<file path="src/rtl/shift_pkg.sv">
// Shared types, constants and helpers for the shift stream controller.
package shift_pkg;

  localparam int unsigned WIDTH = 16;
  localparam int unsigned SHW   = 4;

  localparam logic [1:0] OP_LSR = 2'b00;
  localparam logic [1:0] OP_ASR = 2'b01;
  localparam logic [1:0] OP_LSL = 2'b10;
  localparam logic [1:0] OP_ROR = 2'b11;

  typedef enum logic [1:0] {
    IDLE  = 2'd0,
    EXEC  = 2'd1,
    PASS2 = 2'd2
  } state_e;

  // Captured request payload
  typedef struct packed {
    logic [WIDTH-1:0] data;
    logic [SHW-1:0]   amt;
    logic [1:0]       op;
  } req_t;

  // Bit reversal used to turn the right shifter into a left shifter
  function automatic logic [WIDTH-1:0] bitrev16(input logic [WIDTH-1:0] v);
    logic [WIDTH-1:0] r;
    for (int i = 0; i < int'(WIDTH); i++) begin
      r[i] = v[WIDTH-1-i];
    end
    return r;
  endfunction

endpackage

</file>
<file path="src/rtl/shift_stream_controller_shifter.sv">
// Combinational 16-bit logical right barrel shifter (log2 stages).
module RightBarrelShifter
  import shift_pkg::*;
(
  input  logic [WIDTH-1:0] in_data,
  input  logic [SHW-1:0]   amt,
  output logic [WIDTH-1:0] out_data
);

  logic [WIDTH-1:0] s0;
  logic [WIDTH-1:0] s1;
  logic [WIDTH-1:0] s2;

  // One stage per amount bit: shift by 1, 2, 4, 8
  always_comb begin
    s0       = amt[0] ? (in_data >> 1) : in_data;
    s1       = amt[1] ? (s0 >> 2)      : s0;
    s2       = amt[2] ? (s1 >> 4)      : s1;
    out_data = amt[3] ? (s2 >> 8)      : s2;
  end

endmodule

</file>
<file path="src/rtl/shift_stream_controller.sv">
// Valid/ready front end driving one shared right barrel shifter for LSR/ASR/LSL/ROR.
module shift_stream_controller
  import shift_pkg::*;
(
  input  logic             clk,
  input  logic             reset,
  input  logic             in_valid,
  output logic             in_ready,
  input  logic [WIDTH-1:0] in_data,
  input  logic [SHW-1:0]   in_amt,
  input  logic [1:0]       in_op,
  output logic             out_valid,
  input  logic             out_ready,
  output logic [WIDTH-1:0] out_data
);

  state_e           state_q, state_d;
  req_t             req_q, req_d;
  logic [WIDTH-1:0] part_q, part_d;
  logic             out_valid_q, out_valid_d;
  logic [WIDTH-1:0] out_data_q, out_data_d;

  logic             in_ready_c;
  logic             retire_c;
  logic             single_pass_c;
  logic             neg_c;
  logic [WIDTH-1:0] sh_in_c;
  logic [SHW-1:0]   sh_amt_c;
  logic [WIDTH-1:0] sh_out_c;
  logic [WIDTH-1:0] result_c;

  assign in_ready  = in_ready_c;
  assign out_valid = out_valid_q;
  assign out_data  = out_data_q;

  assign retire_c      = !out_valid_q || out_ready;
  assign single_pass_c = !((req_q.op == OP_ROR) && (req_q.amt != SHW'(0)));
  assign neg_c         = (req_q.op == OP_ASR) && req_q.data[WIDTH-1];

  // Pre-shift mapping: inversion for negative ASR, reversal for LSL and ROR second pass
  always_comb begin
    sh_in_c  = req_q.data;
    sh_amt_c = req_q.amt;
    if ((state_q == PASS2) || (req_q.op == OP_LSL)) begin
      sh_in_c = bitrev16(req_q.data);
    end else if (neg_c) begin
      sh_in_c = ~req_q.data;
    end
    if (state_q == PASS2) begin
      sh_amt_c = (~req_q.amt) + SHW'(1);
    end
  end

  RightBarrelShifter u_shifter (
    .in_data  (sh_in_c),
    .amt      (sh_amt_c),
    .out_data (sh_out_c)
  );

  // Post-shift mapping: undo reversal/inversion, merge ROR halves
  always_comb begin
    result_c = sh_out_c;
    if (state_q == PASS2) begin
      result_c = part_q | bitrev16(sh_out_c);
    end else if (req_q.op == OP_LSL) begin
      result_c = bitrev16(sh_out_c);
    end else if (neg_c) begin
      result_c = ~sh_out_c;
    end
  end

  // Next-state, handshake and output-stage update
  always_comb begin
    state_d     = state_q;
    req_d       = req_q;
    part_d      = part_q;
    out_valid_d = out_valid_q && !out_ready;
    out_data_d  = out_data_q;
    in_ready_c  = 1'b0;

    case (state_q)
      IDLE: begin
        in_ready_c = 1'b1;
      end
      EXEC: begin
        if (!single_pass_c) begin
          part_d  = result_c;
          state_d = PASS2;
        end else if (retire_c) begin
          out_valid_d = 1'b1;
          out_data_d  = result_c;
          in_ready_c  = 1'b1;
          state_d     = IDLE;
        end
      end
      PASS2: begin
        if (retire_c) begin
          out_valid_d = 1'b1;
          out_data_d  = result_c;
          in_ready_c  = 1'b1;
          state_d     = IDLE;
        end
      end
      default: begin
        state_d = IDLE;
      end
    endcase

    if (in_valid && in_ready_c) begin
      req_d.data = in_data;
      req_d.amt  = in_amt;
      req_d.op   = in_op;
      state_d    = EXEC;
    end
  end

  // State and datapath registers
  always_ff @(posedge clk or posedge reset) begin
    if (reset) begin
      state_q     <= IDLE;
      req_q       <= '0;
      part_q      <= '0;
      out_valid_q <= 1'b0;
      out_data_q  <= '0;
    end else begin
      state_q     <= state_d;
      req_q       <= req_d;
      part_q      <= part_d;
      out_valid_q <= out_valid_d;
      out_data_q  <= out_data_d;
    end
  end

endmodule

</file>
<file path="config.mk">
export PLATFORM = asap7
export DESIGN_NAME = shift_stream_controller
export DESIGN_NICKNAME = d
export VERILOG_FILES = /design/src/rtl/shift_pkg.sv /design/src/rtl/shift_stream_controller_shifter.sv /design/src/rtl/shift_stream_controller.sv
export SDC_FILE = /design/constraint.sdc
export NUM_CORES = 1
export LEC_CHECK = 0
export ABC_AREA = 1
export BUFFER_PORTS_ARGS = -buffer_cell BUFx2_ASAP7_75t_R
export CAP_MARGIN = 20
export CORE_MARGIN = 1.2
export CORE_UTILIZATION = 35
export CORNER = BC
export DETAILED_ROUTE_END_ITERATION = 8
export GPL_TIMING_DRIVEN = 0
export PLACE_DENSITY = 0.6
export SETUP_SLACK_MARGIN = 5.0
export SLEW_MARGIN = 20
export SYNTH_ARGS = -nofsm -noshare
export SYNTH_HDL_FRONTEND = slang
export SYNTH_SLANG_ARGS = --single-unit
</file>
<file path="constraint.sdc">
# times in ps, capacitances in fF
create_clock -name clk -period 300 [get_ports clk]
set_input_delay 15 -clock clk [delete_from_list [all_inputs] [get_ports clk]]
set_output_delay 15 -clock clk [all_outputs]
set_load 1 [all_outputs]
</file>
==> tab_implementation.tex, run 1 <==
\begin{tabular}{lr}
\hline
Metric & Value \\
\hline
\multicolumn{2}{l}{\textbf{Run status}} \\
Result of the run & completed \\
\multicolumn{2}{l}{\textbf{Timing}} \\
Hold Fails Final Rpt & 0 \\
Post-route worst setup slack & 14.8 ps \\
Setup Viol. Count Final & 0 \\
Fin Clk Skew & 2.90 ps \\
Normalized max-slew margin & 68.1\% \\
Final critical-path share of the clock period & 95.1\% \\
Final worst path period need & 285 ps \\
Upper clock frequency limit & 3510 MHz \\
RSZ-0062 raised after global routing & no \\
Number of slew-limit violations in the final report & 0 \\
Actual slew at the worst max-slew pin & 102 ps \\
\multicolumn{2}{l}{\textbf{CTS}} \\
TritonCTS clock tree & done \\
Clock root buffer master & BUFx4\_ASAP7\_75t\_R \\
TritonCTS buffer count & 9 \\
Total number of H-tree levels & 3 \\
Clock latency at the later pin of the worst-skew pair & 48 ps \\
CTS Sinks & 57 \\
Buffers from clock root to sink, at most & 2 \\
Clock-pin slew on the worst setup and hold paths & 16 ps \\
\multicolumn{2}{l}{\textbf{Global routing}} \\
Wire length of the first global-routing pass & 2940 um \\
Via count of the first global-routing pass & 5,620 \\
Maximum number of pins on one net before global-route repair & 31 \\
Total global routing track utilization & 7.59\% \\
Overflow left after global routing & 0 \\
\multicolumn{2}{l}{\textbf{Critical path}} \\
Startpoint type of the worst setup path & flip-flop \\
CP Max Fanout & 10 \\
Endpoint type of the worst setup path & flip-flop \\
Path depth of the worst reg2reg path & 15 \\
Reg2reg end & out\_data[14] \\
Flop-to-flop setup slack & 15 ps \\
Data arrival, critical path & 319 ps \\
Startpoint of the worst register-to-register path & req\_q[21] \\
Path type of the worst setup path & flip-flop to flip-flop \\
Data required time at the worst endpoint & 334 ps \\
\multicolumn{2}{l}{\textbf{Detailed routing}} \\
Via/cell ratio & 6.63 \\
Violation count after the first detailed-route iteration & 99 \\
DRC violations left & 0 \\
Number of detailed-routing iterations run before antenna repair & 4 \\
DR WL/cell & 1.95 um \\
Post-detailed-route count of antenna-violating nets & 0 \\
Vias & 6,196 \\
Total wire length & 1820 um \\
\multicolumn{2}{l}{\textbf{Placement}} \\
Number of buffers inserted by port buffering & 43 \\
DP Cell Count & 853 \\
Placement Setup Slack & -8.83 ps \\
Total cell area at the placement stage & 87.5 um\^{}2 \\
Final weighted congestion in routability-driven placement & 0.610 \\
Placed wire-length estimate & 1420 um \\
\multicolumn{2}{l}{\textbf{Synthesis}} \\
Post-Synthesis Mean Instance Area & 0.122 um\^{}2 \\
Synthesis-stage register bit count & 57 \\
Count of different cell masters after synthesis & 30 \\
Synth warn & 1 \\
Register area share after synthesis & 27.6\% \\
Netlist area before placement & 78.4 um\^{}2 \\
Syn Inst Count & 645 \\
\multicolumn{2}{l}{\textbf{Die}} \\
Die height & 17.4 um \\
Number of rows created at floorplan & 54 \\
Floorplan die area & 302 um\^{}2 \\
Initial core utilization & 36.1\% \\
Die width & 17.4 um \\
Core area & 217 um\^{}2 \\
Boundary Pins & 44 \\
\multicolumn{2}{l}{\textbf{Cells and area}} \\
Most frequent standard cell in the layout excluding fill and tap cells & BUFx2\_ASAP7\_75t\_R \\
Antenna diodes & 0 \\
Synthesis-to-finish area growth & 20.8\% \\
Proportion of layout cells with a drive suffix above 1 & 26.7\% \\
Commonest cells after routing, fill and taps aside & BUFx2\_ASAP7\_75t\_R, AOI21x1\_ASAP7\_75t\_R, OAI21x1\_ASAP7\_75t\_R, INVx1\_ASAP7\_75t\_R, NOR2x1\_ASAP7\_75t\_R \\
Net count of the finished layout & 848 \\
Utilization after layout & 43.6\% \\
FILL cells & 1,195 \\
Post-route standard cell area excluding fillers & 94.7 um\^{}2 \\
Number of cells in the finished layout apart from fillers & 935 \\
\multicolumn{2}{l}{\textbf{Hold path}} \\
Sink of the worst hold path & req\_q[3] \\
Worst Hold Launch & in\_amt[1] \\
Cell depth of the worst hold path & 4 \\
Path class of the lowest-slack min-delay path & primary input to flip-flop \\
\multicolumn{2}{l}{\textbf{Run}} \\
MaxCap Viol Count & 0 \\
\hline
\end{tabular}
-- area by class of cell --
type                            instances  area [um^2]  area share (%)
Clock inverter                          3        0.248           0.262
Tap cell                              108         3.15            3.33
Inverter                               81         3.67            3.88
Buffer                                 39         3.54            3.74
Clock buffer                           13         1.63            1.72
Multi-Input combinational cell        467         49.8            52.6
Tie cell                               57         2.49            2.63
Timing Repair Buffer                  110         8.54            9.02
Sequential cell                        57         21.6            22.8
-- layer usage --
metal / part of all wire (%) / GRT usage [%] / wire length [um] / up-vias
M6: 0 / 0 / 0 / 0
M5: 1.8 / 1.59 / 33 / 0
M7: 0 / 0 / 0 / -
M3: 50 / 15.2 / 916 / 222
M2: 43 / 18.5 / 777 / 3500
M4: 5.2 / 1.55 / 95 / 37
M1: - / - / - / 2437
-- flip-flops by register name, indices dropped and copies added (netlist names) --
name and cells:
out_valid 1, state_q 2, part_q 16, req_q 22, out_data 16
-- worst max path at each step --
stage	startpoint	end	slack (ps)	depth (start not counted)
detailed placement	req_q[0]	part_q[0]	-9	15
finish	req_q[21]	out_data[14]	15	15
floorplan	req_q[0]	out_data[0]	21	15
global placement	req_q[0]	out_data[0]	-8	15
global route	req_q[1]	part_q[0]	5	16
CTS	state_q[1]	part_q[13]	6	13
-- metrics by stage --
stage | hold slack (ps) | TNS, ps
final | 2.37 | 0
after global routing | 1.05 | 0
after CTS | 0.615 | 0
after detailed placement | 30.1 | -160
after global placement | 29.8 | -152
after floorplan | 17.9 | 0
-- cells in the mapped netlist --
| cell type | count | share of area (%) |
|---|---|---|
| AOI21x1_ASAP7_75t_R | 112 | 17 |
| OAI21x1_ASAP7_75t_R | 97 | 14 |
| INVx1_ASAP7_75t_R | 76 | 4.2 |
| NOR2x1_ASAP7_75t_R | 63 | 7.0 |
| DFFASRHQNx1_ASAP7_75t_R | 57 | 28 |
| NAND2x1_ASAP7_75t_R | 51 | 5.7 |
| AO21x1_ASAP7_75t_R | 37 | 4.1 |
| BUFx2_ASAP7_75t_R | 28 | 2.6 |
| AND2x2_ASAP7_75t_R | 25 | 2.8 |
| AND3x1_ASAP7_75t_R | 25 | 2.8 |
| NAND3x1_ASAP7_75t_R | 16 | 3.3 |
| NOR2x2_ASAP7_75t_R | 9 | 1.7 |
| BUFx3_ASAP7_75t_R | 6 | 0.67 |
| OAI22x1_ASAP7_75t_R | 6 | 1.1 |
| OA21x2_ASAP7_75t_R | 5 | 0.65 |
| OR3x1_ASAP7_75t_R | 5 | 0.56 |
| INVx2_ASAP7_75t_R | 4 | 0.30 |
| XOR2x2_ASAP7_75t_R | 4 | 0.82 |
| NOR3x1_ASAP7_75t_R | 3 | 0.61 |
| OR2x2_ASAP7_75t_R | 3 | 0.33 |
| BUFx4f_ASAP7_75t_R | 2 | 0.30 |
| BUFx6f_ASAP7_75t_R | 2 | 0.37 |
| OR4x1_ASAP7_75t_R | 2 | 0.26 |
| AND4x1_ASAP7_75t_R | 1 | 0.13 |
| AO32x1_ASAP7_75t_R | 1 | 0.15 |
| BUFx12f_ASAP7_75t_R | 1 | 0.33 |
| INVx5_ASAP7_75t_R | 1 | 0.13 |
| NAND2x2_ASAP7_75t_R | 1 | 0.19 |
| OA211x2_ASAP7_75t_R | 1 | 0.15 |
| TIEHIx1_ASAP7_75t_R | 1 | 0.056 |
-- kinds of logic (layout without fill, tap and decap cells) --
group | count (synthesis) | count (layout) | share of synthesized area (%)
other | 1 | 57 | 0.0558
AND/OR/NAND/NOR | 204 | 204 | 25.3
buffers and inverters | 120 | 246 | 8.95
XOR/XNOR | 4 | 4 | 0.818
AO/OA/AOI/OAI | 259 | 259 | 37.3
flip-flops | 57 | 57 | 27.6
-- critical path, stage by stage, from the launching register on --
cell and delay (ps):
DFFASRHQNx1_ASAP7_75t_R 42, BUFx4f_ASAP7_75t_R 22, NOR2x2_ASAP7_75t_R 17, NAND2x1_ASAP7_75t_R 13, BUFx3_ASAP7_75t_R 25, NOR2x1_ASAP7_75t_R 17, INVx1_ASAP7_75t_R 12, AOI21x1_ASAP7_75t_R 12
NAND2x1_ASAP7_75t_R 16, AOI21x1_ASAP7_75t_R 12, NOR2x1_ASAP7_75t_R 11, OAI21x1_ASAP7_75t_R 8, NAND2x1_ASAP7_75t_R 18, AND2x2_ASAP7_75t_R 20, OAI21x1_ASAP7_75t_R 9, NAND2x1_ASAP7_75t_R 10
-- what timing repair did --
item | in CTS | in global routing
gates cloned | 0 | 0
setup buffers | 7 | 8
hold buffers | 51 | 0
endpoints found under the hold margin | 52 | 0
setup endpoints to repair | 32 | 32
resized for setup | 2 | 6
pin swaps | 2 | 4
Power of run 1 is left out: the tool's default activity adds up to more than one toggle a clock period on the data nets, which glitch-free logic cannot reach.
==> run 2: changes to the inputs <==
--- a/config.mk
+++ b/config.mk
@@ -9,11 +9,12 @@
 export BUFFER_PORTS_ARGS = -buffer_cell BUFx2_ASAP7_75t_R
 export CAP_MARGIN = 20
 export CORE_MARGIN = 1.2
-export CORE_UTILIZATION = 35
+export CORE_UTILIZATION = 55
 export CORNER = BC
 export DETAILED_ROUTE_END_ITERATION = 8
 export GPL_TIMING_DRIVEN = 0
-export PLACE_DENSITY = 0.6
+export PLACE_DENSITY = 0.83
+export REMOVE_ABC_BUFFERS = 1
 export SETUP_SLACK_MARGIN = 5.0
 export SLEW_MARGIN = 20
 export SYNTH_ARGS = -nofsm -noshare
==> run 2 against run 1 <==
Effect of this change:
- register-to-register slack worse by 9 ps
- final area grew 1.5%
- clock-buffer cell count unchanged
- routed wire length grew 4.0%
- sequential share of layout area decreased by 0.33 points
- critical path type unchanged
- critical path depth shrank 1
- clock skew grew 0.55 ps
==> tab_implementation.tex, run 2 (synthesis results as in run 1) <==
\begin{tabular}{lr}
\hline
Metric & Value \\
\hline
\multicolumn{2}{l}{\textbf{Run status}} \\
Result of the run & completed (unchanged) \\
\multicolumn{2}{l}{\textbf{Detailed routing}} \\
DRC violations left & 0 (unchanged) \\
DR WL/cell & 2.07 um (was 1.95 um) \\
Vias & 6,591 (was 6,196) \\
Number of detailed-routing iterations run before antenna repair & 4 (unchanged) \\
Post-detailed-route count of antenna-violating nets & 0 (unchanged) \\
Via/cell ratio & 7.21 (was 6.63) \\
Violation count after the first detailed-route iteration & 80 (was 99) \\
Total wire length & 1890 um (was 1820 um) \\
\multicolumn{2}{l}{\textbf{CTS}} \\
Buffers from clock root to sink, at most & 2 (unchanged) \\
TritonCTS clock tree & done (unchanged) \\
Clock latency at the later pin of the worst-skew pair & 48 ps (about the same) \\
Clock-pin slew on the worst setup and hold paths & 17 ps (was 16 ps) \\
CTS Sinks & 57 (unchanged) \\
Clock root buffer master & BUFx4\_ASAP7\_75t\_R (unchanged) \\
Total number of H-tree levels & 3 (unchanged) \\
TritonCTS buffer count & 9 (unchanged) \\
\multicolumn{2}{l}{\textbf{Cells and area}} \\
Post-route standard cell area excluding fillers & 96.1 um\^{}2 (was 94.7 um\^{}2) \\
Utilization after layout & 69.7\% (was 43.6\%) \\
Synthesis-to-finish area growth & 22.6\% (was 20.8\%) \\
Number of flip-flops in the largest register & 22 (unchanged) \\
Number of cells in the finished layout apart from fillers & 914 (was 935) \\
Most frequent standard cell in the layout excluding fill and tap cells & AOI21x1\_ASAP7\_75t\_R (was BUFx2\_ASAP7\_75t\_R) \\
Net count of the finished layout & 849 (was 848) \\
Proportion of layout cells with a drive suffix above 1 & 27.8\% (was 26.7\%) \\
Antenna diodes & 0 (unchanged) \\
Register with the highest flop count & req\_q (unchanged) \\
Commonest cells after routing, fill and taps aside & AOI21x1\_ASAP7\_75t\_R, OAI21x1\_ASAP7\_75t\_R, BUFx2\_ASAP7\_75t\_R, INVx1\_ASAP7\_75t\_R, NOR2x1\_ASAP7\_75t\_R (was BUFx2\_ASAP7\_75t\_R, AOI21x1\_ASAP7\_75t\_R, OAI21x1\_ASAP7\_75t\_R, INVx1\_ASAP7\_75t\_R, NOR2x1\_ASAP7\_75t\_R) \\
\multicolumn{2}{l}{\textbf{Critical path}} \\
Critical Path Start & state\_q[1] (was req\_q[21]) \\
CP Max Fanout & 12 (was 10) \\
CP max-delay cell & DFFASRHQNx1\_ASAP7\_75t\_R (unchanged) \\
Cell type with the highest occurrence count on the critical path & OAI21x1\_ASAP7\_75t\_R (was NAND2x1\_ASAP7\_75t\_R) \\
Total buffers and inverters traversed by the critical path & 2 (was 3) \\
Endpoint type of the worst setup path & flip-flop (unchanged) \\
Family with the most delay on the worst path & compound AO/OA/AOI/OAI gates (was simple AND/OR/NAND/NOR gates) \\
Data required time at the worst endpoint & 333 ps (was 334 ps) \\
Worst-path cell chain & INVx2, NAND2x2, NAND2x2, BUFx10, NOR2x1, AOI21x1, NOR2x1, OAI21x1, AOI21x1, OAI21x1, NAND2x1, OAI21x1, OAI21x1, AOI21x1 (was BUFx4f, NOR2x2, NAND2x1, BUFx3, NOR2x1, INVx1, AOI21x1, NAND2x1, AOI21x1, NOR2x1, OAI21x1, NAND2x1, AND2x2, OAI21x1, NAND2x1) \\
Data arrival, critical path & 327 ps (was 319 ps) \\
Delay contributed by the slowest stage of the critical path & 60 ps (was 42 ps) \\
Path type of the worst setup path & flip-flop to flip-flop (unchanged) \\
Startpoint type of the worst setup path & flip-flop (unchanged) \\
Startpoint of the worst register-to-register path & state\_q[1] (was req\_q[21]) \\
\multicolumn{2}{l}{\textbf{Timing}} \\
Normalized max-slew margin & 60.4\% (was 68.1\%) \\
Number of slew-limit violations in the final report & 0 (unchanged) \\
Actual slew at the worst max-slew pin & 127 ps (was 102 ps) \\
Hold Fails Final Rpt & 0 (unchanged) \\
Fin Clk Skew & 3.45 ps (was 2.90 ps) \\
Setup Viol. Count Final & 0 (unchanged) \\
Upper clock frequency limit & 3400 MHz (was 3510 MHz) \\
RSZ-0062 raised after global routing & yes (was no) \\
Setup Total Neg Slack & 0 ps (unchanged) \\
Final worst path period need & 294 ps (was 285 ps) \\
Final critical-path share of the clock period & 98.0\% (was 95.1\%) \\
\multicolumn{2}{l}{\textbf{Hold path}} \\
Worst Hold Launch & in\_amt[1] (unchanged) \\
Path class of the lowest-slack min-delay path & primary input to flip-flop (unchanged) \\
\multicolumn{2}{l}{\textbf{Placement}} \\
Final weighted congestion in routability-driven placement & 0.598 (was 0.610) \\
Placed wire-length estimate & 1150 um (was 1420 um) \\
Total cell area at the placement stage & 84.3 um\^{}2 (was 87.5 um\^{}2) \\
DP Cell Count & 795 (was 853) \\
Number of buffers inserted by port buffering & 43 (unchanged) \\
\multicolumn{2}{l}{\textbf{Die}} \\
Core area & 138 um\^{}2 (was 217 um\^{}2) \\
Floorplan die area & 206 um\^{}2 (was 302 um\^{}2) \\
Initial core utilization & 56.8\% (was 36.1\%) \\
Number of rows created at floorplan & 43 (was 54) \\
Die width & 14.3 um (was 17.4 um) \\
Boundary Pins & 44 (unchanged) \\
Die height & 14.3 um (was 17.4 um) \\
\multicolumn{2}{l}{\textbf{Global routing}} \\
Maximum number of pins on one net before global-route repair & 36 (was 31) \\
Wire length of the first global-routing pass & 2890 um (was 2940 um) \\
Overflow left after global routing & 0 (unchanged) \\
Via count of the first global-routing pass & 5,896 (was 5,620) \\
Total global routing track utilization & 10.7\% (was 7.59\%) \\
\multicolumn{2}{l}{\textbf{Run}} \\
MaxCap Viol Count & 0 (unchanged) \\
\hline
\end{tabular}
run 2: routing by layer:
| metal | vias up | global-route usage [%] | wire, um | part of all wire, % |
|---|---|---|---|---|
| M1 | 2446 | - | - | - |
| M2 | 3552 | 23.8 | 604 | 32 |
| M3 | 535 | 22.9 | 993 | 52 |
| M4 | 58 | 2.71 | 247 | 13 |
| M5 | 0 | 2.39 | 48 | 2.5 |
| M6 | 0 | 0 | 0 | 0 |
| M7 | - | 0 | 0 | 0 |
run 2: final timing paths:
check / endpoint / slack, ps / cells after the start
min in group asynchronous: out_data[3] / 5 / 4
min: req_q[3] / 4 / 4
max: out_data[2] / 6 / 14
max reg2reg: out_data[2] / 6 / 14
min reg2reg: part_q[15] / 42 / 1
max in group asynchronous: out_data[14] / 236 / 5
run 2: what timing repair did:
action,CTS,global route
pin swaps,8,21
resized for setup,10,26
hold endpoints to repair,47,4
setup buffers,29,19
hold buffers,43,4
gates cloned,5,3
endpoints found under the setup margin,57,33
run 2: layout make-up:
type	instances	area [um^2]
tie	57	2.49
multi-input combinational	472	50.7
timing repair inverter	1	0.0875
clock inverter	3	0.248
sequential	57	21.6
timing repair buffer	144	12.9
clock buffer	13	1.63
tap	86	2.51
inverter	81	3.88
fill	645	41.8
run 2: worst min-delay path, stage by stage:
cell,delay (ps)
BUFx2_ASAP7_75t_R,11
BUFx2_ASAP7_75t_R,12
BUFx2_ASAP7_75t_R,12
AO21x1_ASAP7_75t_R,14
run 2: metrics by stage:
step                hold slack, ps  setup WS, ps
finish                        3.87          6.11
global route                  2.68          1.82
CTS                        0.00380          5.94
detailed placement            30.1          -263
global placement              29.9          -279
floorplan                     16.6          -205
Power of run 2 is left out for the same reason.
==> run 3: changes to the inputs <==
--- a/config.mk
+++ b/config.mk
@@ -9,11 +9,11 @@
 export BUFFER_PORTS_ARGS = -buffer_cell BUFx2_ASAP7_75t_R
 export CAP_MARGIN = 20
 export CORE_MARGIN = 1.2
-export CORE_UTILIZATION = 55
+export CORE_UTILIZATION = 62
 export CORNER = BC
 export DETAILED_ROUTE_END_ITERATION = 8
 export GPL_TIMING_DRIVEN = 0
-export PLACE_DENSITY = 0.83
+export PLACE_DENSITY = 0.91
 export REMOVE_ABC_BUFFERS = 1
 export SETUP_SLACK_MARGIN = 5.0
 export SLEW_MARGIN = 20
==> constraint.sdc (replaced) <==
# times in ps, capacitances in fF
create_clock -name clk -period 300 [get_ports clk]
set_input_delay 45 -clock clk [delete_from_list [all_inputs] [get_ports clk]]
set_output_delay 45 -clock clk [all_outputs]
set_load 1 [all_outputs]
==> run 3 against run 2 <==
Effect of this change:
- maximum frequency fell by 1.9%
- clock skew rose by 0.92 ps
- final cell count fell by 1.2%
- critical endpoint is now part_q[13]
- highest routed layer unchanged
- hold slack improved by 3.9 ps
- largest cell class unchanged
- global-route usage rose by 1.9 points
==> tab_implementation.tex, run 3 (synthesis results as in run 1) <==
\begin{tabular}{lr}
\hline
Metric & Value \\
\hline
\multicolumn{2}{l}{\textbf{Timing}} \\
Number of slew-limit violations in the final report & 0 (unchanged) \\
Upper clock frequency limit & 3340 MHz (was 3400 MHz) \\
Normalized max-slew margin & 60.9\% (was 60.4\%) \\
RSZ-0062 raised after global routing & yes (unchanged) \\
Hold Fails Final Rpt & 0 (unchanged) \\
Setup Viol. Count Final & 0 (unchanged) \\
Fin Clk Skew & 4.36 ps (was 3.45 ps) \\
Final critical-path share of the clock period & 99.9\% (was 98.0\%) \\
Actual slew at the worst max-slew pin & 125 ps (was 127 ps) \\
Final worst path period need & 300 ps (was 294 ps) \\
\multicolumn{2}{l}{\textbf{Critical path}} \\
Startpoint type of the worst setup path & flip-flop (unchanged) \\
Endpoint type of the worst setup path & flip-flop (unchanged) \\
CP Max Fanout & 22 (was 12) \\
Data arrival, critical path & 333 ps (was 327 ps) \\
Path type of the worst setup path & flip-flop to flip-flop (unchanged) \\
Data required time at the worst endpoint & 333 ps (about the same) \\
\multicolumn{2}{l}{\textbf{CTS}} \\
Buffers from clock root to sink, at most & 2 (unchanged) \\
Clock-pin slew on the worst setup and hold paths & 16 ps (was 17 ps) \\
TritonCTS buffer count & 9 (unchanged) \\
CTS Sinks & 57 (unchanged) \\
TritonCTS clock tree & done (unchanged) \\
Total number of H-tree levels & 3 (unchanged) \\
Clock latency at the later pin of the worst-skew pair & 48 ps (about the same) \\
Clock root buffer master & BUFx4\_ASAP7\_75t\_R (unchanged) \\
\multicolumn{2}{l}{\textbf{Detailed routing}} \\
Detailed-routed wire length on M3 & 1170 um (was 993 um) \\
Violation count after the first detailed-route iteration & 182 (was 80) \\
DR WL/cell & 2.44 um (was 2.07 um) \\
Number of detailed-routing iterations run before antenna repair & 4 (unchanged) \\
Via/cell ratio & 7.75 (was 7.21) \\
DRC violations left & 0 (unchanged) \\
Post-detailed-route count of antenna-violating nets & 0 (unchanged) \\
Vias & 6,997 (was 6,591) \\
Routed wl M4 & 346 um (was 247 um) \\
WL M2 & 597 um (was 604 um) \\
Total wire length & 2200 um (was 1890 um) \\
\multicolumn{2}{l}{\textbf{Global routing}} \\
Via count of the first global-routing pass & 5,973 (was 5,896) \\
Wire length of the first global-routing pass & 2980 um (was 2890 um) \\
Maximum number of pins on one net before global-route repair & 34 (was 36) \\
Total global routing track utilization & 12.7\% (was 10.7\%) \\
Overflow left after global routing & 0 (unchanged) \\
\multicolumn{2}{l}{\textbf{Cells and area}} \\
Number of flip-flops in the largest register & 22 (unchanged) \\
Post-route standard cell area excluding fillers & 96.6 um\^{}2 (was 96.1 um\^{}2) \\
Commonest cells after routing, fill and taps aside & AOI21x1\_ASAP7\_75t\_R, OAI21x1\_ASAP7\_75t\_R, BUFx3\_ASAP7\_75t\_R, INVx1\_ASAP7\_75t\_R, NOR2x1\_ASAP7\_75t\_R (was AOI21x1\_ASAP7\_75t\_R, OAI21x1\_ASAP7\_75t\_R, BUFx2\_ASAP7\_75t\_R, INVx1\_ASAP7\_75t\_R, NOR2x1\_ASAP7\_75t\_R) \\
Proportion of layout cells with a drive suffix above 1 & 28.4\% (was 27.8\%) \\
Register with the highest flop count & req\_q (unchanged) \\
Net count of the finished layout & 843 (was 849) \\
Most frequent standard cell in the layout excluding fill and tap cells & AOI21x1\_ASAP7\_75t\_R (unchanged) \\
Synthesis-to-finish area growth & 23.2\% (was 22.6\%) \\
Antenna diodes & 0 (unchanged) \\
\multicolumn{2}{l}{\textbf{Die}} \\
Die width & 13.6 um (was 14.3 um) \\
Boundary Pins & 44 (unchanged) \\
Die height & 13.6 um (was 14.3 um) \\
Core area & 124 um\^{}2 (was 138 um\^{}2) \\
Floorplan die area & 186 um\^{}2 (was 206 um\^{}2) \\
Initial core utilization & 63.4\% (was 56.8\%) \\
Number of rows created at floorplan & 41 (was 43) \\
\multicolumn{2}{l}{\textbf{Placement}} \\
Total cell area at the placement stage & 84.5 um\^{}2 (was 84.3 um\^{}2) \\
Final weighted congestion in routability-driven placement & 0.592 (was 0.598) \\
Number of buffers inserted by port buffering & 43 (unchanged) \\
Placed wire-length estimate & 1170 um (was 1150 um) \\
\multicolumn{2}{l}{\textbf{Run}} \\
MaxCap Viol Count & 0 (unchanged) \\
\multicolumn{2}{l}{\textbf{Hold path}} \\
Path class of the lowest-slack min-delay path & primary input to flip-flop (unchanged) \\
\multicolumn{2}{l}{\textbf{Run status}} \\
Result of the run & completed (unchanged) \\
\hline
\end{tabular}
[run 3: worst max-delay path: stages, from the launching register on]
cell and delay (ps):
DFFASRHQNx1_ASAP7_75t_R 49, BUFx10_ASAP7_75t_R 23, INVx2_ASAP7_75t_R 9, NAND2x2_ASAP7_75t_R 10, NAND2x2_ASAP7_75t_R 12, BUFx16f_ASAP7_75t_R 19
NOR2x2_ASAP7_75t_R 12, AO21x2_ASAP7_75t_R 24, AND2x2_ASAP7_75t_R 22, OAI21x1_ASAP7_75t_R 15, NOR2x1_ASAP7_75t_R 17, INVx1_ASAP7_75t_R 18
AO21x1_ASAP7_75t_R 17, OAI22x1_ASAP7_75t_R 13, AOI21x1_ASAP7_75t_R 11
[run 3: layer usage]
metal  vias up  track usage (%)  part of all wire [%]
M4          91             2.96                    16
M1        2433                -                     -
M5           0             3.02                   3.7
M6           0                0                     0
M7           -                0                     0
M3         752             27.8                    53
M2        3721             27.5                    27
[run 3: area by class of cell]
class / instances / area, um^2
Tap cell: 82 / 2.39
Fill cell: 467 / 27.1
Timing Repair inverter: 1 / 0.0875
Sequential cell: 57 / 21.6
Clock inverter: 2 / 0.146
Timing Repair Buffer: 138 / 13.5
Multi-Input combinational cell: 472 / 50.9
Inverter: 81 / 3.98
Tie cell: 57 / 2.49
Clock buffer: 13 / 1.47
[run 3: metrics by stage]
step                util [%]  hold WS, ps  worst slack, ps  cells  TNS [ps]
finish                  78.1         7.80            0.377    903         0
global route            78.1         5.55            -3.90    903     -16.2
CTS                     73.3         7.96             5.73    850         0
detailed placement      68.3         41.2             -268    792    -12269
global placement        67.1         40.8             -284    787    -12759
floorplan                  -         39.0             -205    662     -9154
[run 3: final timing paths]
path | from | endpoint | slack, ps | cells past startpoint
hold reg to reg | part_q[15] | part_q[15] | 42 | 1
setup / recovery | req_q[1] | part_q[13] | 0.4 | 14
setup reg to reg | req_q[1] | part_q[13] | 0.4 | 14
min in group asynchronous | reset | out_data[3] | 10 | 3
max in group asynchronous | reset | out_data[14] | 245 | 4
hold / removal | in_amt[1] | req_q[3] | 8 | 2
[run 3: what timing repair did]
action | in CTS | in global routing
setup endpoints to repair | 57 | 32
gates resized for setup | 19 | 31
hold buffers | 0 | 0
gates cloned | 5 | 2
pin swaps | 10 | 33
setup buffers | 38 | 51
Power of run 3 is left out for the same reason.
